This run uses the ASAP7 PDK with modified .lib files. The gates' delay, capacitance and power values were changed, so the results differ from those of the original ASAP7. The other PDK files (.lef, .gds, wire RC) are unchanged.

<file path="config.mk">
export PLATFORM = asap7
export DESIGN_NAME = iter_muldiv_unit
export DESIGN_NICKNAME = d
export VERILOG_FILES = /design/src/rtl/iter_muldiv_unit.sv
export SDC_FILE = /design/constraint.sdc
export NUM_CORES = 1
export LEC_CHECK = 0
export ABC_CLOCK_PERIOD_IN_PS = 375
export BC_NLDM_LIB_FILES = /design/modified/asap7sc7p5t_AO_RVT_FF_nldm_211120.lib /design/modified/asap7sc7p5t_INVBUF_RVT_FF_nldm_220122.lib /design/modified/asap7sc7p5t_OA_RVT_FF_nldm_211120.lib /design/modified/asap7sc7p5t_SIMPLE_RVT_FF_nldm_211120.lib /design/modified/asap7sc7p5t_SEQ_RVT_FF_nldm_220123.lib
export BUFFER_PORTS_ARGS = -buffer_cell BUFx2_ASAP7_75t_R
export CAP_MARGIN = 5
export CORE_ASPECT_RATIO = 1.75
export CORE_MARGIN = 1
export CORE_UTILIZATION = 58
export CORNER = BC
export CTS_BUF_LIST = BUFx2_ASAP7_75t_R BUFx4_ASAP7_75t_R BUFx8_ASAP7_75t_R
export DETAILED_ROUTE_END_ITERATION = 7
export GPL_TIMING_DRIVEN = 0
export PLACE_DENSITY = 0.81
export SLEW_MARGIN = 10
export SYNTH_ARGS = -nofsm -noshare
export SYNTH_HDL_FRONTEND = slang
export SYNTH_SLANG_ARGS = --single-unit
</file>
<file path="constraint.sdc">
# times in ps, capacitances in fF
create_clock -name clk -period 375 [get_ports clk]
set_input_delay 75 -clock clk [delete_from_list [all_inputs] [get_ports clk]]
set_output_delay 75 -clock clk [all_outputs]
set_load 0.5 [all_outputs]
</file>
<file path="src/rtl/iter_muldiv_unit.sv">
// Multi-cycle RV32M multiply/divide unit: radix-2 shift-add multiply and
// restoring divide on operand magnitudes, with sign fix-up and a valid/ready handshake.
module iter_muldiv_unit #(
  parameter int XLEN         = 32,
  parameter bit SPECIAL_FAST = 1'b1
) (
  input  logic            clk,
  input  logic            reset,
  input  logic            in_valid,
  output logic            in_ready,
  input  logic [2:0]      funct3,
  input  logic [XLEN-1:0] op_a,
  input  logic [XLEN-1:0] op_b,
  input  logic            flush,
  output logic            out_valid,
  input  logic            out_ready,
  output logic [XLEN-1:0] result,
  output logic            busy
);

  localparam int CW = $clog2(XLEN + 1);

  typedef enum logic [1:0] {IDLE, CALC, FIX, DONE} state_t;

  state_t state, state_next;

  logic [2:0]        op_q;
  logic              neg_q;
  logic              neg_r;
  logic              special_q;
  logic [XLEN-1:0]   special_res_q;
  logic [XLEN-1:0]   addend_q;
  logic [2*XLEN-1:0] acc;
  logic [CW-1:0]     count;

  logic              accept;
  logic              a_signed_in, b_signed_in;
  logic              sa_in, sb_in;
  logic [XLEN-1:0]   abs_a_in, abs_b_in;
  logic              div0_in, ovf_in, special_in, fast_in;
  logic [XLEN-1:0]   special_res_in;

  logic [XLEN:0]     mul_sum;
  logic [XLEN:0]     div_trial;
  logic              div_ok;
  logic [XLEN-1:0]   div_rem;
  logic [2*XLEN-1:0] iter_next;
  logic [2*XLEN-1:0] prod_fix;
  logic [XLEN-1:0]   quo_fix, rem_fix;
  logic [XLEN-1:0]   fix_res;

  assign in_ready  = (state == IDLE);
  assign out_valid = (state == DONE);
  assign busy      = (state != IDLE);
  assign accept    = in_valid && in_ready && !flush;

  // Request decode: signedness per funct3, magnitudes and the two special divides.
  always_comb begin
    a_signed_in    = (funct3 == 3'b001) || (funct3 == 3'b010) ||
                     (funct3 == 3'b100) || (funct3 == 3'b110);
    b_signed_in    = (funct3 == 3'b001) || (funct3 == 3'b100) || (funct3 == 3'b110);
    sa_in          = a_signed_in && op_a[XLEN-1];
    sb_in          = b_signed_in && op_b[XLEN-1];
    abs_a_in       = sa_in ? -op_a : op_a;
    abs_b_in       = sb_in ? -op_b : op_b;
    div0_in        = funct3[2] && (op_b == '0);
    ovf_in         = funct3[2] && !funct3[0] &&
                     (op_a == {1'b1, {(XLEN-1){1'b0}}}) && (op_b == '1);
    special_in     = div0_in || ovf_in;
    special_res_in = div0_in ? (funct3[1] ? op_a : '1) : (funct3[1] ? '0 : op_a);
    fast_in        = SPECIAL_FAST && special_in;
  end

  always_comb begin
    state_next = state;
    case (state)
      IDLE: if (accept) state_next = fast_in ? DONE : CALC;
      CALC: if (count == CW'(XLEN - 1)) state_next = FIX;
      FIX:  state_next = DONE;
      DONE: if (out_ready) state_next = IDLE;
      default: state_next = IDLE;
    endcase
    if (flush) state_next = IDLE;
  end

  // One radix-2 step; acc is {product high, multiplier} or {remainder, dividend/quotient}.
  always_comb begin
    mul_sum   = {1'b0, acc[2*XLEN-1:XLEN]} + {1'b0, {XLEN{acc[0]}} & addend_q};
    div_trial = acc[2*XLEN-1:XLEN-1] - {1'b0, addend_q};
    div_ok    = !div_trial[XLEN];
    div_rem   = div_ok ? div_trial[XLEN-1:0] : acc[2*XLEN-2:XLEN-1];
    iter_next = op_q[2] ? {div_rem, acc[XLEN-2:0], div_ok}
                        : {mul_sum, acc[XLEN-1:1]};
  end

  always_comb begin
    prod_fix = neg_q ? -acc : acc;
    quo_fix  = neg_q ? -acc[XLEN-1:0] : acc[XLEN-1:0];
    rem_fix  = neg_r ? -acc[2*XLEN-1:XLEN] : acc[2*XLEN-1:XLEN];
    if (special_q)
      fix_res = special_res_q;
    else if (op_q[2])
      fix_res = op_q[1] ? rem_fix : quo_fix;
    else
      fix_res = (op_q == 3'b000) ? prod_fix[XLEN-1:0] : prod_fix[2*XLEN-1:XLEN];
  end

  always_ff @(posedge clk) begin
    if (reset) begin
      state         <= IDLE;
      count         <= '0;
      result        <= '0;
      op_q          <= '0;
      neg_q         <= 1'b0;
      neg_r         <= 1'b0;
      special_q     <= 1'b0;
      special_res_q <= '0;
      addend_q      <= '0;
      acc           <= '0;
    end else begin
      state <= state_next;
      if (accept) begin
        op_q          <= funct3;
        neg_q         <= sa_in ^ sb_in;
        neg_r         <= sa_in;
        special_q     <= special_in;
        special_res_q <= special_res_in;
        addend_q      <= funct3[2] ? abs_b_in : abs_a_in;
        acc           <= {{XLEN{1'b0}}, funct3[2] ? abs_a_in : abs_b_in};
        count         <= '0;
        if (fast_in) result <= special_res_in;
      end else if (state == CALC && !flush) begin
        acc   <= iter_next;
        count <= count + CW'(1);
      end else if (state == FIX && !flush) begin
        result <= fix_res;
      end
    end
  end

endmodule

</file>
<file path="asap7_excerpts/config.mk">
# Excerpt of asap7/config.mk
# A value set with ?= is a default, which the design's own settings replace.
export DONT_USE_CELLS          = *x1p*_ASAP7* *xp*_ASAP7*
export DONT_USE_CELLS          += SDF* ICG*
export IO_PLACER_H             ?= M4
export IO_PLACER_V             ?= M5
export MIN_ROUTING_LAYER       ?= M2
export MIN_CLK_ROUTING_LAYER   ?= M4
export MAX_ROUTING_LAYER       ?= M7
</file>
<file path="asap7_excerpts/tech.lef">
# Excerpt of asap7/lef/asap7_tech_1x_201209.lef
LAYER M2
  TYPE ROUTING ;
  DIRECTION HORIZONTAL ;
  WIDTH 0.018 ;
  PITCH 0.045 0.036 ;
END M2
LAYER M3
  TYPE ROUTING ;
  DIRECTION VERTICAL ;
  PITCH 0.036 ;
  WIDTH 0.018 ;
END M3
LAYER M4
  TYPE ROUTING ;
  DIRECTION HORIZONTAL ;
  PITCH 0.048 ;
  WIDTH 0.024 ;
END M4
LAYER M5
  TYPE ROUTING ;
  DIRECTION VERTICAL ;
  PITCH 0.048 ;
  WIDTH 0.024 ;
END M5
LAYER M6
  TYPE ROUTING ;
  DIRECTION HORIZONTAL ;
  PITCH 0.064 ;
  WIDTH 0.032 ;
END M6
LAYER M7
  TYPE ROUTING ;
  DIRECTION VERTICAL ;
  PITCH 0.064 ;
  WIDTH 0.032 ;
  TYPE ROUTING ;
  DIRECTION VERTICAL ;
END M7
# Excerpt of asap7/lef/asap7sc7p5t_28_R_1x_220121a.lef
SITE asap7sc7p5t
  CLASS CORE ;
  SIZE 0.054 BY 0.270 ;
END asap7sc7p5t
</file>
<file path="asap7_excerpts/setRC.tcl">
# Excerpt of asap7/setRC.tcl
# Resistance in kohm and capacitance in fF, per um of wire. Final timing uses extracted values instead.
set_layer_rc -layer M2 -resistance 4.62311E-02 -capacitance 1.84542E-01
set_layer_rc -layer M3 -resistance 3.63251E-02 -capacitance 1.53955E-01
set_layer_rc -layer M4 -resistance 2.03083E-02 -capacitance 1.89434E-01
set_layer_rc -layer M5 -resistance 1.93005E-02 -capacitance 1.71593E-01
set_layer_rc -layer M6 -resistance 1.18619E-02 -capacitance 1.76146E-01
set_layer_rc -layer M7 -resistance 1.25311E-02 -capacitance 1.47030E-01
set_wire_rc -signal -resistance 3.23151E-02 -capacitance 1.73323E-01
set_wire_rc -clock -resistance 5.13971E-02 -capacitance 1.44549E-01
</file>
<file path="asap7_excerpts/modified/cells.lib">
/* modified .lib: these are not the original PDK's values */
/* An excerpt, not the whole library; the values are the modified ones that the flow read. Cells:
   for some kinds of gate, the type with the most total area after synthesis of run 1. Some cells of
   the worst setup path after synthesis of run 1 are included. Delay tables are given for some arcs
   of that path, cut to the rows and columns near its slews and loads. Where several tables fit an
   arc's edges, the slowest sets its delay; tables that set no delay on this path are left out. The
   other tables are samples, cut to their first index points. All files have the units and
   conditions of the first. Everything else is left out. */
/* /design/modified/asap7sc7p5t_AO_RVT_FF_nldm_211120.lib (modified) */
library (asap7sc7p5t_AO_RVT_FF_nldm_211120) {
  delay_model : table_lookup;
  capacitive_load_unit (1,ff);
  leakage_power_unit : "1pW";
  time_unit : "1ps";
  voltage_unit : "1V";
  input_threshold_pct_fall : 50;
  input_threshold_pct_rise : 50;
  nom_voltage : 0.77;
  output_threshold_pct_fall : 50;
  output_threshold_pct_rise : 50;
  slew_lower_threshold_pct_fall : 10;
  slew_lower_threshold_pct_rise : 10;
  slew_upper_threshold_pct_fall : 90;
  slew_upper_threshold_pct_rise : 90;
  lu_table_template (delay_template_7x7_x1) {
    variable_1 : input_net_transition;
    variable_2 : total_output_net_capacitance;
  }
  power_lut_template (power_template_7x7_x1) {
    variable_1 : input_transition_time;
    variable_2 : total_output_net_capacitance;
  }
  cell (AO21x1_ASAP7_75t_R) {
    area : 0.08748;
    leakage_power () {
      value : 38.5471;
    }
    pin (Y) {
      direction : output;
      function : "(A1 * A2) + (B)";
      max_capacitance : 46.08;
      internal_power () {
        related_pin : "B";
        when : "(!A1 * !A2)";
        rise_power (power_template_7x7_x1) {
          index_1 ("5, 10, 20");
          index_2 ("0.72, 1.44, 2.88");
          values ( \
            "0.0797203, 0.0834707, 0.0867232", \
            "0.0758925, 0.0789786, 0.082345", \
            "0.0736512, 0.0764486, 0.0800038" \
          );
        }
      }
    }
    pin (A1) {
      direction : input;
      capacitance : 0.73781;
    }
    pin (A2) {
      direction : input;
      capacitance : 0.754666;
    }
    pin (B) {
      direction : input;
      capacitance : 0.755011;
    }
  }
  cell (AO222x2_ASAP7_75t_R) {
    area : 0.17496;
    pin (Y) {
      direction : output;
      function : "(A1 * A2) + (B1 * B2) + (C1 * C2)";
      max_capacitance : 92.16;
      timing () {
        related_pin : "C2";
        timing_sense : positive_unate;
        timing_type : combinational;
        when : "(A1 * !A2 * B1 * !B2 * C1)";
        cell_fall (delay_template_7x7_x1) {
          index_1 ("10, 20, 40");
          index_2 ("1.44, 2.88, 5.76");
          values ( \
            "33.0029, 36.4303, 41.8601", \
            "35.9205, 39.3513, 44.7929", \
            "42.5172, 45.9549, 51.3583" \
          );
        }
      }
    }
    pin (A1) {
      direction : input;
      capacitance : 0.728291;
    }
    pin (A2) {
      direction : input;
      capacitance : 0.687671;
    }
    pin (B1) {
      direction : input;
      capacitance : 0.723726;
    }
    pin (B2) {
      direction : input;
      capacitance : 0.668496;
    }
    pin (C1) {
      direction : input;
      capacitance : 0.776312;
    }
    pin (C2) {
      direction : input;
      capacitance : 0.72513;
    }
  }
}
/* /design/modified/asap7sc7p5t_INVBUF_RVT_FF_nldm_220122.lib (modified) */
library (asap7sc7p5t_INVBUF_RVT_FF_nldm_211120) {
  lu_table_template (delay_template_7x7_x1) {
    variable_1 : input_net_transition;
    variable_2 : total_output_net_capacitance;
  }
  cell (BUFx2_ASAP7_75t_R) {
    area : 0.0729;
    leakage_power () {
      value : 49.5778;
    }
    pin (Y) {
      direction : output;
      function : "A";
      max_capacitance : 92.16;
      timing () {
        related_pin : "A";
        timing_sense : positive_unate;
        timing_type : combinational;
        cell_fall (delay_template_7x7_x1) {
          index_1 ("10, 20, 40, 80");
          index_2 ("5.76, 11.52");
          values ( \
            "21.6622, 28.8103", \
            "24.8933, 31.998", \
            "30.0568, 37.2548", \
            "37.1767, 44.574" \
          );
        }
      }
    }
    pin (A) {
      direction : input;
      capacitance : 0.744384;
    }
  }
  cell (INVx1_ASAP7_75t_R) {
    area : 0.04374;
    leakage_power () {
      value : 25.7668;
    }
    pin (Y) {
      direction : output;
      function : "!A";
      max_capacitance : 46.08;
      timing () {
        related_pin : "A";
        timing_sense : negative_unate;
        timing_type : combinational;
        cell_fall (delay_template_7x7_x1) {
          index_1 ("40, 80, 160");
          index_2 ("1.44, 2.88");
          values ( \
            "9.89269, 14.2077", \
            "12.559, 18.256", \
            "15.6597, 23.3038" \
          );
        }
      }
    }
    pin (A) {
      direction : input;
      capacitance : 0.772599;
    }
  }
}
/* /design/modified/asap7sc7p5t_OA_RVT_FF_nldm_211120.lib (modified) */
library (asap7sc7p5t_OA_RVT_FF_nldm_211120) {
  lu_table_template (delay_template_7x7_x1) {
    variable_1 : input_net_transition;
    variable_2 : total_output_net_capacitance;
  }
  cell (OA21x2_ASAP7_75t_R) {
    area : 0.10206;
    leakage_power () {
      value : 67.484;
    }
    pin (Y) {
      direction : output;
      function : "(A1 * B) + (A2 * B)";
      max_capacitance : 92.16;
    }
    pin (A1) {
      direction : input;
      capacitance : 0.735845;
    }
    pin (A2) {
      direction : input;
      capacitance : 0.771703;
    }
    pin (B) {
      direction : input;
      capacitance : 0.757222;
    }
  }
  cell (OA222x2_ASAP7_75t_R) {
    area : 0.17496;
    pin (Y) {
      direction : output;
      function : "(A1 * B1 * C1) + (A1 * B1 * C2) + (A1 * B2 * C1) + (A1 * B2 * C2) + (A2 * B1 * C1) + (A2 * B1 * C2) + (A2 * B2 * C1) + (A2 * B2 * C2)";
      max_capacitance : 92.16;
      timing () {
        related_pin : "C1";
        timing_sense : positive_unate;
        timing_type : combinational;
        when : "(A1 * A2 * B1 * B2 * !C2)";
        cell_fall (delay_template_7x7_x1) {
          index_1 ("5, 10, 20");
          index_2 ("1.44, 2.88, 5.76");
          values ( \
            "18.0767, 20.2091, 23.6539", \
            "19.1865, 21.3208, 24.7755", \
            "21.5457, 23.6855, 27.1366" \
          );
        }
      }
    }
    pin (A1) {
      direction : input;
      capacitance : 0.776889;
    }
    pin (A2) {
      direction : input;
      capacitance : 0.72514;
    }
    pin (B1) {
      direction : input;
      capacitance : 0.723672;
    }
    pin (B2) {
      direction : input;
      capacitance : 0.66947;
    }
    pin (C1) {
      direction : input;
      capacitance : 0.727849;
    }
    pin (C2) {
      direction : input;
      capacitance : 0.688116;
    }
  }
}
/* /design/modified/asap7sc7p5t_SIMPLE_RVT_FF_nldm_211120.lib (modified) */
library (asap7sc7p5t_SIMPLE_RVT_FF_nldm_250407) {
  lu_table_template (delay_template_7x7) {
    variable_1 : input_net_transition;
    variable_2 : total_output_net_capacitance;
  }
  power_lut_template (power_template_7x7) {
    variable_1 : input_transition_time;
    variable_2 : total_output_net_capacitance;
  }
  cell (AND2x2_ASAP7_75t_R) {
    area : 0.08748;
    cell_leakage_power : 42.0392;
    leakage_power () {
      value : 42.0392;
    }
    pin (Y) {
      direction : output;
      function : "(A * B)";
      max_capacitance : 92.16;
      timing () {
        related_pin : "A";
        timing_sense : positive_unate;
        timing_type : combinational;
        cell_rise (delay_template_7x7) {
          index_1 ("5, 10");
          index_2 ("1.44, 2.88");
          values ( \
            "9.08908, 10.6454", \
            "9.69575, 11.2506" \
          );
        }
      }
    }
    pin (A) {
      direction : input;
      capacitance : 0.486353;
    }
    pin (B) {
      direction : input;
      capacitance : 0.496229;
    }
  }
  cell (FAx1_ASAP7_75t_R) {
    area : 0.20412;
    pin (CON) {
      direction : output;
      function : "(!A * !B) + (!A * !CI) + (!B * !CI)";
      max_capacitance : 46.08;
      timing () {
        related_pin : "CI";
        timing_sense : negative_unate;
        timing_type : combinational;
        when : "(!A * B)";
        cell_rise (delay_template_7x7) {
          index_1 ("5, 10, 20");
          index_2 ("2.88, 5.76");
          values ( \
            "20.9397, 33.4853", \
            "22.2038, 34.7894", \
            "24.7844, 37.4159" \
          );
        }
      }
    }
    pin (SN) {
      direction : output;
      function : "(A * B * !CI) + (A * !B * CI) + (!A * B * CI) + (!A * !B * !CI)";
      max_capacitance : 46.08;
    }
    pin (A) {
      direction : input;
      capacitance : 2.16588;
    }
    pin (B) {
      direction : input;
      capacitance : 2.3765;
    }
    pin (CI) {
      direction : input;
      capacitance : 1.75037;
    }
  }
  cell (MAJx2_ASAP7_75t_R) {
    area : 0.13122;
    cell_leakage_power : 92.6681;
    leakage_power () {
      value : 92.6681;
    }
    pin (Y) {
      direction : output;
      function : "(A * B) + (A * C) + (B * C)";
      max_capacitance : 92.16;
    }
    pin (A) {
      direction : input;
      capacitance : 0.699694;
    }
    pin (B) {
      direction : input;
      capacitance : 1.32574;
    }
    pin (C) {
      direction : input;
      capacitance : 1.14168;
    }
  }
  cell (NAND2x1_ASAP7_75t_R) {
    area : 0.08748;
    cell_leakage_power : 67.9112;
    leakage_power () {
      value : 67.9112;
    }
    pin (Y) {
      direction : output;
      function : "(!A) + (!B)";
      max_capacitance : 46.08;
      timing () {
        related_pin : "A";
        timing_sense : negative_unate;
        timing_type : combinational;
        cell_rise (delay_template_7x7) {
          index_1 ("5, 10, 20");
          index_2 ("0.72, 1.44");
          values ( \
            "5.19581, 6.53732", \
            "6.29397, 7.64349", \
            "8.23718, 9.8429" \
          );
        }
      }
    }
    pin (A) {
      direction : input;
      capacitance : 1.28399;
    }
    pin (B) {
      direction : input;
      capacitance : 1.28585;
    }
  }
  cell (NOR2x1_ASAP7_75t_R) {
    area : 0.08748;
    cell_leakage_power : 27.5237;
    leakage_power () {
      value : 27.5237;
    }
    pin (Y) {
      direction : output;
      function : "(!A * !B)";
      max_capacitance : 46.08;
      timing () {
        related_pin : "A";
        timing_sense : negative_unate;
        timing_type : combinational;
        cell_rise (delay_template_7x7) {
          index_1 ("5, 10");
          index_2 ("0.72, 1.44, 2.88");
          values ( \
            "5.97205, 7.63477, 10.8868", \
            "7.04476, 8.76055, 12.0289" \
          );
        }
      }
    }
    pin (A) {
      direction : input;
      capacitance : 1.14391;
    }
    pin (B) {
      direction : input;
      capacitance : 1.1594;
    }
  }
  cell (OR2x2_ASAP7_75t_R) {
    area : 0.08748;
    pin (Y) {
      direction : output;
      function : "(A) + (B)";
      max_capacitance : 92.16;
      timing () {
        related_pin : "B";
        timing_sense : positive_unate;
        timing_type : combinational;
        cell_fall (delay_template_7x7) {
          index_1 ("10, 20, 40");
          index_2 ("1.44, 2.88, 5.76");
          values ( \
            "14.5269, 16.5372, 19.8989", \
            "17.0108, 19.0099, 22.3793", \
            "20.7918, 22.8637, 26.2949" \
          );
        }
      }
    }
    pin (A) {
      direction : input;
      capacitance : 0.574119;
    }
    pin (B) {
      direction : input;
      capacitance : 0.572042;
    }
  }
  cell (OR3x1_ASAP7_75t_R) {
    area : 0.08748;
    cell_leakage_power : 56.0612;
    leakage_power () {
      value : 56.0612;
    }
    pin (Y) {
      direction : output;
      function : "(A) + (B) + (C)";
      max_capacitance : 46.08;
    }
    pin (A) {
      direction : input;
      capacitance : 0.653695;
    }
    pin (B) {
      direction : input;
      capacitance : 0.613187;
    }
    pin (C) {
      direction : input;
      capacitance : 0.646268;
    }
  }
  cell (XNOR2x2_ASAP7_75t_R) {
    area : 0.16038;
    cell_leakage_power : 86.4444;
    leakage_power () {
      value : 86.4444;
    }
    pin (Y) {
      direction : output;
      function : "(A * B) + (!A * !B)";
      max_capacitance : 92.16;
      timing () {
        related_pin : "B";
        timing_sense : non_unate;
        timing_type : combinational;
        cell_rise (delay_template_7x7) {
          index_1 ("5, 10");
          index_2 ("1.44, 2.88");
          values ( \
            "11.9654, 13.3066", \
            "12.8313, 14.1683" \
          );
        }
      }
      internal_power () {
        related_pin : "B";
        rise_power (power_template_7x7) {
          index_1 ("5, 10");
          index_2 ("1.44, 2.88");
          values ( \
            "0.717506, 0.728829", \
            "0.710651, 0.721297" \
          );
        }
      }
    }
    pin (A) {
      direction : input;
      capacitance : 1.28787;
    }
    pin (B) {
      direction : input;
      capacitance : 1.20706;
    }
  }
}
/* /design/modified/asap7sc7p5t_SEQ_RVT_FF_nldm_220123.lib (modified) */
library (asap7sc7p5t_SEQ_RVT_FF_nldm_220123) {
  lu_table_template (delay_template_7x7) {
    variable_1 : input_net_transition;
    variable_2 : total_output_net_capacitance;
  }
  power_lut_template (passive_power_template_7x1) {
    variable_1 : input_transition_time;
  }
  cell (DFFHQNx1_ASAP7_75t_R) {
    area : 0.2916;
    leakage_power () {
      value : 119.051;
    }
    pin (QN) {
      direction : output;
      function : "IQN";
      max_capacitance : 46.08;
      timing () {
        related_pin : "CLK";
        timing_sense : non_unate;
        timing_type : rising_edge;
        cell_fall (delay_template_7x7) {
          index_1 ("5, 10");
          index_2 ("0.72, 1.44, 2.88, 5.76");
          values ( \
            "29.9655, 33.2838, 38.6559, 46.8957", \
            "31.3838, 34.7049, 40.0784, 48.3172" \
          );
        }
      }
    }
    pin (CLK) {
      direction : input;
      capacitance : 0.626412;
      internal_power () {
        when : "(!D * !QN)";
        fall_power (passive_power_template_7x1) {
          index_1 ("5, 10");
          values ( \
            "0.664244, 0.658882" \
          );
        }
      }
    }
    pin (D) {
      direction : input;
      capacitance : 0.74562;
    }
    ff (IQN,IQNN) {
      clocked_on : "CLK";
      next_state : "!D";
    }
  }
}
</file>
# results with the modified .lib
---- Word-level counts from Yosys, hierarchy flattened ----
Cells that the tools add are included.
storage, ports and cells
  output and inout port bits .............. 35
  logic and storage cells ................. 92
  register bits ........................... 174
operators by class
  reductions and logical operators ........ 29
  bitwise operators ....................... 2
  equal/unequal tests ..................... 15
  add/subtract/negate cells ............... 8
  mux-type cells .......................... 27
operator list
  operator                number
  $mux W32                20
  $mux W64                2
  $neg A32 Y32            4
  $eq A32 B32 Y1 const B  2
  $neg A64 Y64            1
  $add A32 B32 Y33        1
  $sub A33 B32 Y33        1
  $and A32 B32 Y32        1
  $logic_not A32 Y1       1
  $logic_and A1 B1 Y1     10
  $mux W2                 4
  $pmux W2 S4             1
  $add A6 B1 Y6 const B   1
  $eq A3 B3 Y1 const B    2
  $eq A6 B5 Y1 const B    1
  $logic_or A1 B1 Y1      6
  $ne A2 B1 Y1 const B    3
  $reduce_and A3 Y1       2
  $reduce_bool A2 Y1      3
  $eq A2 B2 Y1 const B    2
  $ne A2 B2 Y1 const B    2
  $reduce_or A2 Y1        2
  $eq A3 B1 Y1 const B    1
  $eq A3 B2 Y1 const B    1
  5 further kinds         7

---- Longest topological paths before layout ----
Gate-level depths: netlist of run 1.
  depth after elaboration ................. 8
  mapped depth ............................ 17

---- Worst setup path before layout of run 1 ----
OpenSTA, ideal clock, no wires.
  path kind ............................... register to register
  start point ............................. register acc[0]
  end point ............................... register acc[55]
  path slack .............................. -28.4 ps
  stages on the path, launching flop included .. 18
  buffers on the path ..................... 5
  library setup time ...................... 13.9 ps
  data arrival time ....................... 389.6 ps
  path through ............................ DFFHQNx1 BUFx2 BUFx2 BUFx2 BUFx2 BUFx2 OR2x2 FAx1 INVx1 AO21x1 OA222x2 AO21x1 AO222x2 OA21x2 OA21x2 XNOR2x2 OA211x2 OA21x2
between the ends
  longest elaborated chain between the ends .. 3
RTL lines
  what                    RTL line  source
  from (decl)             33        logic [2*XLEN-1:0] acc;
  from (signal assigned)  129       acc <= {{XLEN{1'b0}}, funct3[2] ? abs_a_in : abs_b_in};
  from (signal assigned)  133       acc <= iter_next;
  $and A32 B32 Y32        88        mul_sum = {1'b0, acc[2*XLEN-1:XLEN]} + {1'b0, {XLEN{acc[0]}} & addend_q};
  $add A32 B32 Y33        88
  $mux W64                92        iter_next = op_q[2] ? {div_rem, acc[XLEN-2:0], div_ok}
No other way between the ends.
A chain may end at the register's enable or synchronous reset.

---- Worst setup path after layout of run 1 ----
  start point ............................. register acc[0]
  end point ............................... register acc[53]
The elaborated chain is that of the path after synthesis.

---- Use of the excerpt's cells after synthesis of run 1 ----
instances and area
  library cell                   number  area of all instances (um^2)
  DFFHQNx1                       174     50.738
  XNOR2x2                        239     38.331
  AO21x1                         248     21.695
  OA21x2                         190     19.391
  BUFx2                          217     15.819
  AND2x2                         177     15.484
  NAND2x1                        137     11.985
  NOR2x1                         125     10.935
  OR3x1                          111     9.710
  MAJx2                          58      7.611
  OR2x2                          81      7.086
  INVx1                          143     6.255
  OA222x2                        10      1.750
  FAx1                           2       0.408
  AO222x2                        1       0.175
  types not in the excerpt (27)  692     85.658
  all cells                      2605    303.031

---- Slew, load and delay along the worst setup path after synthesis of run 1 ----
OpenSTA, ideal clock, no wires.
launch
  path kind ............................... register to register
  launch clock arrival .................... 0.0 ps
arc by arc
  library cell  timing arc  transitions  input transition (ps)  fanout  load (fF)  cell delay (ps)  arrival at the output (ps)
  DFFHQNx1      CLK->QN     rise->fall   0.0                    2       1.49       32.0             32.0
  BUFx2         A->Y        fall->fall   16.4                   10      8.53       27.1             59.2
  BUFx2         A->Y        fall->fall   24.8                   10      8.82       29.9             89.1
  BUFx2         A->Y        fall->fall   25.7                   10      9.02       30.4             119.5
  BUFx2         A->Y        fall->fall   26.2                   10      8.77       30.2             149.7
  BUFx2         A->Y        fall->fall   25.6                   10      9.21       30.6             180.3
  OR2x2         B->Y        fall->fall   26.6                   1       1.75       18.7             199.0
  FAx1          CI->CON     fall->rise   7.6                    3       3.26       23.3             222.3
  INVx1         A->Y        rise->fall   45.2                   2       1.53       10.5             232.8
  AO21x1        A2->Y       fall->fall   13.1                   1       0.72       17.1             249.9
  OA222x2       C1->Y       fall->fall   8.3                    4       2.99       21.1             271.0
  AO21x1        A2->Y       fall->fall   10.9                   2       1.47       18.9             289.9
  AO222x2       C2->Y       fall->fall   11.7                   2       1.51       33.7             323.6
  OA21x2        A1->Y       fall->fall   12.5                   2       2.02       15.5             339.1
  OA21x2        A1->Y       fall->fall   7.6                    1       1.09       13.4             352.5
  XNOR2x2       B->Y        fall->rise   5.7                    1       0.68       11.4             363.8
  OA211x2       A2->Y       rise->rise   4.0                    1       0.76       13.7             377.5
  OA21x2        B->Y        rise->rise   6.5                    1       0.75       12.1             389.6
end of the path
  data arrival time ....................... 389.6 ps
  data required time ...................... 361.1 ps
  path slack .............................. -28.4 ps

# results with the modified .lib
==> results of run 1 <==
-- cell families after synthesis --
kind of cell	Yosys count
AOI/OAI and AO/OA	856
xor gates and xnor gates	266
adders and majority gates	60
buffers and inverters	362
DFF	174
and+or+nand+nor	887
-- critical path, stage by stage (launching register included) --
cell	delay, ps
DFFHQNx1	41
BUFx4f	35
BUFx6f	34
OR2x2	18
FAx1	25
INVx1	12
AO21x1	18
OA222x2	22
OA211x2	20
OR5x1	30
AND4x1	16
XNOR2x2	13
OA21x2	15
AO221x1	25
AOI21x1	12
-- state kept, by name, indices dropped and copies added, names as in the netlist --
name / cells
special_q: 1
neg_r: 1
special_res_q: 32
count: 6
addend_q: 32
state: 2
op_q: 3
result: 32
neg_q: 1
acc: 64
-- stage by stage --
| stage | hold slack (ps) | util (%) |
|---|---|---|
| after detailed placement | 39.1 | 61.4 |
| after CTS | 34.4 | 62.9 |
| after global routing | 37.2 | 62.9 |
| after global placement | 38.3 | 61.4 |
| final | 37.6 | 62.9 |
| after floorplan | 37.5 | - |
-- report_power, final --
group	internal (mW)	switching, mW	total, mW
clock	0.190	0.479	0.670
combinational	0.395	0.684	1.08
sequential	0.668	0.0455	0.714
-- how the worst max path moves through the flow --
stage               startpoint      end  slack, ps
floorplan               acc[0]  acc[55]        0.5
global placement        acc[0]  acc[55]        -54
detailed placement      acc[0]  acc[55]        -57
CTS                     acc[0]  acc[53]          2
global route            acc[0]  acc[53]        0.9
finish                  acc[0]  acc[53]          2
-- cell usage in the layout (no fill, tap or decap), types with 125 or more instances in the layout --
| master | synthesis | final |
|---|---|---|
| BUFx2 | 217 | 316 |
| AO21x1 | 248 | 248 |
| XNOR2x2 | 239 | 239 |
| OA21x2 | 190 | 190 |
| AND2x2 | 177 | 177 |
| DFFHQNx1 | 174 | 174 |
| INVx1 | 143 | 143 |
| NAND2x1 | 137 | 137 |
| OA211x2 | 134 | 134 |
| NOR2x1 | 125 | 125 |
-- area by class of cell --
type | instances | area (µm²) | area share (%)
clock inverter | 15 | 4.84 | 1.49
timing repair buffer | 104 | 7.58 | 2.33
buffer | 216 | 16.0 | 4.91
clock buffer | 17 | 2.97 | 0.916
multi-input combinational | 2069 | 230 | 70.8
sequential | 174 | 50.7 | 15.6
inverter | 143 | 6.25 | 1.93
tap | 222 | 6.47 | 1.99
-- layer usage --
layer / wire length [µm] / share of wire [%] / up-vias / GRT usage, %
M1: - / - / 9591 / -
M7: 258 / 2.3 / - / 4.15
M2: 2560 / 23 / 14800 / 33.2
M3: 5530 / 50 / 2909 / 45.6
M5: 1480 / 13 / 60 / 16.7
M6: 38 / 0.34 / 44 / 0.430
M4: 1250 / 11 / 778 / 4.24
-- what timing repair did --
| action | 4_1_cts | 5_1_grt |
|---|---|---|
| setup endpoints to repair | 12 | 7 |
| resized for setup | 1 | 3 |
| hold endpoints to repair | 0 | 0 |
==> results.toml, run 1 <==
[synth]
synth.avg_cell_area_um2 = 0.116
yosys.area.top_type = "DFFHQNx1"
synth_comb_area_leader = "compound AO/OA/AOI/OAI gates"
synth.top_cells.by_area = "DFFHQNx1 (17%), XNOR2x2 (13%), AO21x1 (7.2%)"
synthArstFlopShare_pct = 0
synth-xor-area-share_pct = 14.1
synthCells = 2605
ys_seq_area_share_pct = 16.7
synth-adder-area-share_pct = 2.65
synth_ff_type = "DFFHQNx1"
syn_nets = 2679
yosys.area.top_type_share_pct = 16.7
yosys.area_share.simple_pct = 26.7
yosys-top-cells-count = "AO21x1 (248), XNOR2x2 (239), BUFx2 (217)"
ys_warn_count = 1
synth_most_common_cell = "AO21x1"
synth_cell_type_count = 42
synth_compound_area_share_pct = 32.4
netlist_area_um2 = 303
yosys_register_bits = 174

[routing]
drc = 0
first_pass_iters = 4
final_antenna_net_count = 0
wl_per_cell_um = 3.76
routed_wl_um = 11100
num_vias = 28100
drtIter0Drc = 720
routed_via_density = 9.51

[sta]
relSlewSlack_pct = 65.7
period_needed_ps = 373
layout_setup_ws_ps = 1.93
tightest_slew_ps = 110
fin_crit_sh_pct = 99.5
fin_skew_ps = 8.28
finalHoldViolations = 0
finalSetupTns_ps = 0
setup_viol = 0
slew_viol_final = 0
fmax_ghz = 2.68
rsz0062_at_grt = "no"

[place]
dp_cells = 2931
pre_cts_ws_ps = -56.5
place_hpwl_um = 9200
gp_congestion = 0.798
place_area_um2 = 317
port_buffers = 104

[die]
start_util_pct = 58.7
die_w_um = 19.3
io_pins = 107
die_h_um = 32.2
dieArea_um2 = 621
rows = 111
core_area_um2 = 516

[global_route]
grt_pass1_wl_um = 15400
grt_max_degree = 38
grt_pass1_vias = 25300
grt_usage_pct = 21.0
grt_overflow_total = 0

[clock_tree]
insertion_delay_ps = 63
ctsHtreeMaxLevel = 4
cts_setup_buffers = 0
cts_tree = "done"
clkTransAtPathRegs_ps = 24
cts_buffers = 17
clock-root-buffer = "BUFx8"
clockBufferDepth = 2
cts.sinks = 174
holdBufCountCts = 0

[worst_setup_path]
crit_fanout = 37
path_class = "reg -> reg"
cp-start-kind = "flip-flop"
r2r_cells = 14
cp.required_ps = 427
timing.rr.start = "acc[0]"
endpoint_kind = "flip-flop"
critPathArrivalTime_ps = 425
r2r_slack_ps = 2
r2r-end = "acc[53]"

[finish]
layout-drive-gt1-share_pct = 47.8
fill_cells = 2822
fin_area_um2 = 325
instances_no_fill = 2960
n_antenna_cell = 0
num-nets-final = 2799
syn2layout_area_growth_pct = 7.18

[power]
irDropWorstVdd_v = 0.00457
power.density_nw_per_um2 = 7580
leakagePower_nw = 143
fin_total_pwr_mw = 2.46

[worst_hold_path]
hold_end = "state[1]"
hold_path_startpoint = "out_ready"
min_path_type = "in -> reg"
holdPathStages = 3

[flow_run]
maxCapViolCount = 0

[outcome]
status = "finished clean"
(Power assumes the default switching activity.)
==> run 2: changes to the inputs <==
--- a/config.mk
+++ b/config.mk
@@ -11,12 +11,11 @@
 export CAP_MARGIN = 5
 export CORE_ASPECT_RATIO = 1.75
 export CORE_MARGIN = 1
-export CORE_UTILIZATION = 58
+export CORE_UTILIZATION = 40
 export CORNER = BC
 export CTS_BUF_LIST = BUFx2_ASAP7_75t_R BUFx4_ASAP7_75t_R BUFx8_ASAP7_75t_R
 export DETAILED_ROUTE_END_ITERATION = 7
 export GPL_TIMING_DRIVEN = 0
-export PLACE_DENSITY = 0.81
 export SLEW_MARGIN = 10
 export SYNTH_ARGS = -nofsm -noshare
 export SYNTH_HDL_FRONTEND = slang
# results with the modified .lib
==> run 2 against run 1 <==
  * First-iteration DRC count is 13% lower
  * Clock skew is 3.0 ps higher
  * Sequential cell count stayed put
  * Total power is 2.5% lower
  * Global-route usage is 4.8 points lower
  * Clock power is 13% lower
  * Non-clock buffer count is 4 higher
  * Critical path depth stayed put
==> results.toml, run 2 (synthesized netlist as in run 1, its figures left out) <==
[routing]
drtIter0Drc = 623
final_antenna_net_count = 0
routed_via_density = 9.06
wl_m2_um = 3160
num_vias = 27300
wl_m3_um = 6430
route.m4.wl_um = 970
first_pass_iters = 5
routed_wl_um = 12200
wl_per_cell_um = 4.05
drc = 0

[worst_setup_path]
cp.required_ps = 425
crit_fanout = 37
critPathArrivalTime_ps = 415
endpoint_kind = "flip-flop"
cp-start-kind = "flip-flop"
path_class = "reg -> reg"

[clock_tree]
insertion_delay_ps = 67
holdBufCountCts = 0
cts.sinks = 174
cts_buffers = 17
clkTransAtPathRegs_ps = 20
clock-root-buffer = "BUFx8"
ctsHtreeMaxLevel = 4
clockBufferDepth = 2
cts_tree = "done"

[power]
irDropWorstVdd_v = 0.00324
leakagePower_nw = 143
p_comb_share_pct = 46.1
power_switching_share_pct = 48.4
fin_total_pwr_mw = 2.40
switchingPower_mw = 1.16
seq_power_share_pct = 29.7
p_int_mw = 1.24
power_frac_clock_pct = 24.3
power.density_nw_per_um2 = 7380

[finish]
layout-drive-gt1-share_pct = 47.8
regMostFlops = "acc"
n_antenna_cell = 0
fill_cells = 3971
largest_reg_flops = 64
final_cell_mix = "BUFx2 (316), AO21x1 (248), XNOR2x2 (239)"
final_common_cell = "BUFx2"
fin_util_pct = 43.4
instances_no_fill = 3010
syn2layout_area_growth_pct = 7.39
num-nets-final = 2803
fin_area_um2 = 325

[flow_run]
maxCapViolCount = 0

[place]
place_area_um2 = 319
place_hpwl_um = 10300
pre_cts_ws_ps = -49.4
dp_cells = 2977
gp_congestion = 0.715
port_buffers = 104

[sta]
tightest_slew_ps = 148
fin_crit_sh_pct = 97.4
slew_viol_final = 0
finalHoldViolations = 0
setup_viol = 0
layout_setup_ws_ps = 9.80
period_needed_ps = 365
fmax_ghz = 2.74
relSlewSlack_pct = 53.9
rsz0062_at_grt = "no"
finalSetupTns_ps = 0
fin_skew_ps = 11.3
whs_ps = 32.9

[global_route]
grt_usage_pct = 16.2
grt_max_degree = 38
grt_pass1_vias = 24300
grt_pass1_wl_um = 16600
grt_overflow_total = 0

[outcome]
status = "finished clean"

[die]
die_h_um = 38.4
io_pins = 107
rows = 134
start_util_pct = 40.4
dieArea_um2 = 876
die_w_um = 22.8
core_area_um2 = 750

[worst_hold_path]
min_path_type = "in -> reg"
## run 2: cell types whose count changed in the layout (fill, tap and decap cells not counted), sizes merged
cell / previous run / this run
INV: 147 / 148
CKINVDC: 11 / 9
BUF: 337 / 342
## run 2: routing by layer
metal | vias to the layer above | GRT usage (%) | part of all wire [%]
M7 | - | 2.17 | 1.6
M6 | 24 | 0.0492 | 0.057
M5 | 34 | 12.2 | 12
M4 | 490 | 3.11 | 8.0
M3 | 2034 | 36.7 | 53
M2 | 15100 | 25.4 | 26
M1 | 9599 | - | -
## run 2: layout make-up
cell class / count / area, µm² / area share, %
inverter: 143 / 6.25 / 1.92
buffer: 216 / 16.0 / 4.90
sequential: 174 / 50.7 / 15.6
tap: 268 / 7.81 / 2.40
multi-input combinational: 2069 / 230 / 70.7
clock inverter: 14 / 3.60 / 1.11
timing repair buffer: 108 / 7.93 / 2.44
clock buffer: 18 / 3.15 / 0.968
## run 2: worst paths after layout
kind / start / to / slack, ps / cells past startpoint
setup / recovery: acc[0] / acc[53] / 10 / 14
hold reg to reg: count[4] / count[4] / 39 / 2
setup reg to reg: acc[0] / acc[53] / 10 / 14
hold / removal: out_ready / state[0] / 33 / 3
## run 2: critical path: stages, from the launching register on
cell	delay, ps
DFFHQNx1	40
BUFx4f	29
BUFx6f	32
OR2x2	16
FAx1	25
INVx1	11
AO21x1	18
OA222x2	22
OA211x2	20
OR5x1	30
AND4x1	16
XNOR2x2	13
OA21x2	14
AO221x1	25
AOI21x1	12
## run 2: power groups by stage
stage | Combinational (mW) | Sequential, mW | Clock, mW
final | 1.11 | 0.713 | 0.583
after global routing | 1.13 | 0.714 | 0.603
after CTS | 1.09 | 0.712 | 0.582
after detailed placement | 1.09 | 0.736 | 0
after global placement | 1.08 | 0.736 | 0
after floorplan | 0.851 | 0.727 | 0
## run 2: timing repair
action                     CTS  global route
setup endpoints to repair   12             5
cloned                       0             0
gates resized for setup      2             2
setup buffers                0             4
==> run 3: changes to the inputs <==
--- a/config.mk
+++ b/config.mk
@@ -7,7 +7,7 @@
 export LEC_CHECK = 0
 export ABC_CLOCK_PERIOD_IN_PS = 375
 export BC_NLDM_LIB_FILES = /design/modified/asap7sc7p5t_AO_RVT_FF_nldm_211120.lib /design/modified/asap7sc7p5t_INVBUF_RVT_FF_nldm_220122.lib /design/modified/asap7sc7p5t_OA_RVT_FF_nldm_211120.lib /design/modified/asap7sc7p5t_SIMPLE_RVT_FF_nldm_211120.lib /design/modified/asap7sc7p5t_SEQ_RVT_FF_nldm_220123.lib
-export BUFFER_PORTS_ARGS = -buffer_cell BUFx2_ASAP7_75t_R
+export BUFFER_PORTS_ARGS = -buffer_cell BUFx4_ASAP7_75t_R
 export CAP_MARGIN = 5
 export CORE_ASPECT_RATIO = 1.75
 export CORE_MARGIN = 1
# results with the modified .lib
==> run 3 against run 2 <==
  * First-iteration DRC count grew 3.7%
  * Sequential power is essentially flat
  * Combinational power is essentially flat
  * Utilization grew 0.25 points
  * Setup slack lost 1.6 ps
  * Critical path depth is the same
  * Cell count shrank 0.13%
  * Non-clock buffer count shrank 4
  * Via count grew 0.58%
  * Sequential share of layout area shrank 0.088 points
  * Design area grew 0.57%
  * Critical path type unchanged
  * Largest power group unchanged
==> results.toml, run 3 (synthesized netlist as in run 1, its figures left out) <==
[worst_setup_path]
cp_slowest_stage_delay_ps = 38
timing.rr.start = "acc[0]"
cp-startpoint = "acc[0]"
path_class = "reg -> reg"
cp-start-kind = "flip-flop"
cp.required_ps = 430
crit_fanout = 37
path_buf_inv = 3
cp_slowest_cell = "DFFHQNx1"
critPathArrivalTime_ps = 422
cp_common_cell = "OA21x2"
cpLargestDelayFamily = "compound AO/OA/AOI/OAI gates"
path_cells = "BUFx3, BUFx6f, OR2x2, FAx1, INVx1, AO21x1, OA222x2, AO21x1, AO222x2, OA21x2, OA21x2, XNOR2x2, OA211x2, OA21x2"
endpoint_kind = "flip-flop"

[global_route]
grt_usage_pct = 16.2
grt_pass1_wl_um = 16500
grt_max_degree = 38
grt_overflow_total = 0
grt_pass1_vias = 24400

[sta]
fmax_ghz = 2.73
fin_crit_sh_pct = 97.8
finalHoldViolations = 0
period_needed_ps = 367
rsz0062_at_grt = "no"
relSlewSlack_pct = 47.5
fin_skew_ps = 12.0
setup_viol = 0
layout_setup_ws_ps = 8.21
tightest_slew_ps = 168
slew_viol_final = 0
whs_ps = 37.6

[place]
dp_cells = 2977
port_buffers = 104
pre_cts_ws_ps = -49.2
gp_congestion = 0.721
place_hpwl_um = 10300

[power]
p_comb_share_pct = 46.6
power.density_nw_per_um2 = 7300
irDropWorstVdd_v = 0.00321
leakagePower_nw = 144
power_switching_share_pct = 48.3
p_int_mw = 1.23
fin_total_pwr_mw = 2.39
seq_power_share_pct = 29.8
power_frac_clock_pct = 23.5
switchingPower_mw = 1.15

[die]
die_w_um = 22.8
rows = 134
io_pins = 107
core_area_um2 = 750
start_util_pct = 40.4
die_h_um = 38.4
dieArea_um2 = 876

[finish]
largest_reg_flops = 64
instances_no_fill = 3006
num-nets-final = 2799
final_cell_mix = "AO21x1 (248), XNOR2x2 (239), BUFx2 (213)"
final_common_cell = "AO21x1"
layout-drive-gt1-share_pct = 47.8
syn2layout_area_growth_pct = 8.00
regMostFlops = "acc"
fin_util_pct = 43.6
fill_cells = 3955
n_antenna_cell = 0

[worst_hold_path]
hold_path_startpoint = "out_ready"
min_path_type = "in -> reg"

[clock_tree]
insertion_delay_ps = 67
cts_buffers = 17
cts.sinks = 174
cts_tree = "done"
clkTransAtPathRegs_ps = 21
holdBufCountCts = 0
ctsHtreeMaxLevel = 4
clockBufferDepth = 2
clock-root-buffer = "BUFx8"

[routing]
wl_per_cell_um = 4.04
first_pass_iters = 4
num_vias = 27400
final_antenna_net_count = 0
routed_wl_um = 12200
routed_via_density = 9.12
drtIter0Drc = 646
drc = 0

[outcome]
status = "finished clean"

[flow_run]
maxCapViolCount = 0
run 3: layer usage:
| layer | vias up | routed length [µm] | global-route usage (%) |
|---|---|---|---|
| M1 | 9591 | - | - |
| M2 | 15200 | 3260 | 25.6 |
| M3 | 2030 | 6380 | 36.6 |
| M4 | 527 | 878 | 2.87 |
| M5 | 23 | 1510 | 12.6 |
| M6 | 15 | 13 | 0.0140 |
| M7 | - | 116 | 1.33 |
run 3: cell type report:
class | count | area [µm²] | share of cell area (%)
multi-input combinational | 2069 | 230 | 70.3
sequential | 174 | 50.7 | 15.5
buffer | 216 | 15.9 | 4.86
timing repair buffer | 104 | 10.6 | 3.24
tap | 268 | 7.81 | 2.39
inverter | 143 | 6.25 | 1.91
clock buffer | 18 | 3.05 | 0.931
clock inverter | 14 | 2.90 | 0.887
run 3: timing repair:
action	in CTS	in global routing
setup buffers	0	0
resized for setup	1	1
setup endpoints to repair	11	2
run 3: through the flow:
step	instance area (µm²)	setup TNS (ps)
after floorplan	303	0
after global placement	322	-414
after detailed placement	322	-453
after CTS	327	0
after global routing	327	0
final	327	0
run 3: worst paths after layout:
path / cells after the start / slack, ps / endpoint
setup / recovery: 14 / 8 / acc[55]
hold / removal: 3 / 38 / state[0]
setup reg to reg: 14 / 8 / acc[55]
hold reg to reg: 2 / 39 / count[4]
run 3: power by group through the flow:
stage                     sequential [mW]  combinational, mW  clock, mW
after floorplan                     0.727              0.851          0
after global placement              0.735               1.09          0
after detailed placement            0.736               1.09          0
after CTS                           0.712               1.09      0.557
after global routing                0.713               1.13      0.579
final                               0.712               1.11      0.562
run 3: tightest hold or removal path, stage by stage:
cell and delay [ps]:
BUFx4 15, AO21x1 17, AOI21x1 8
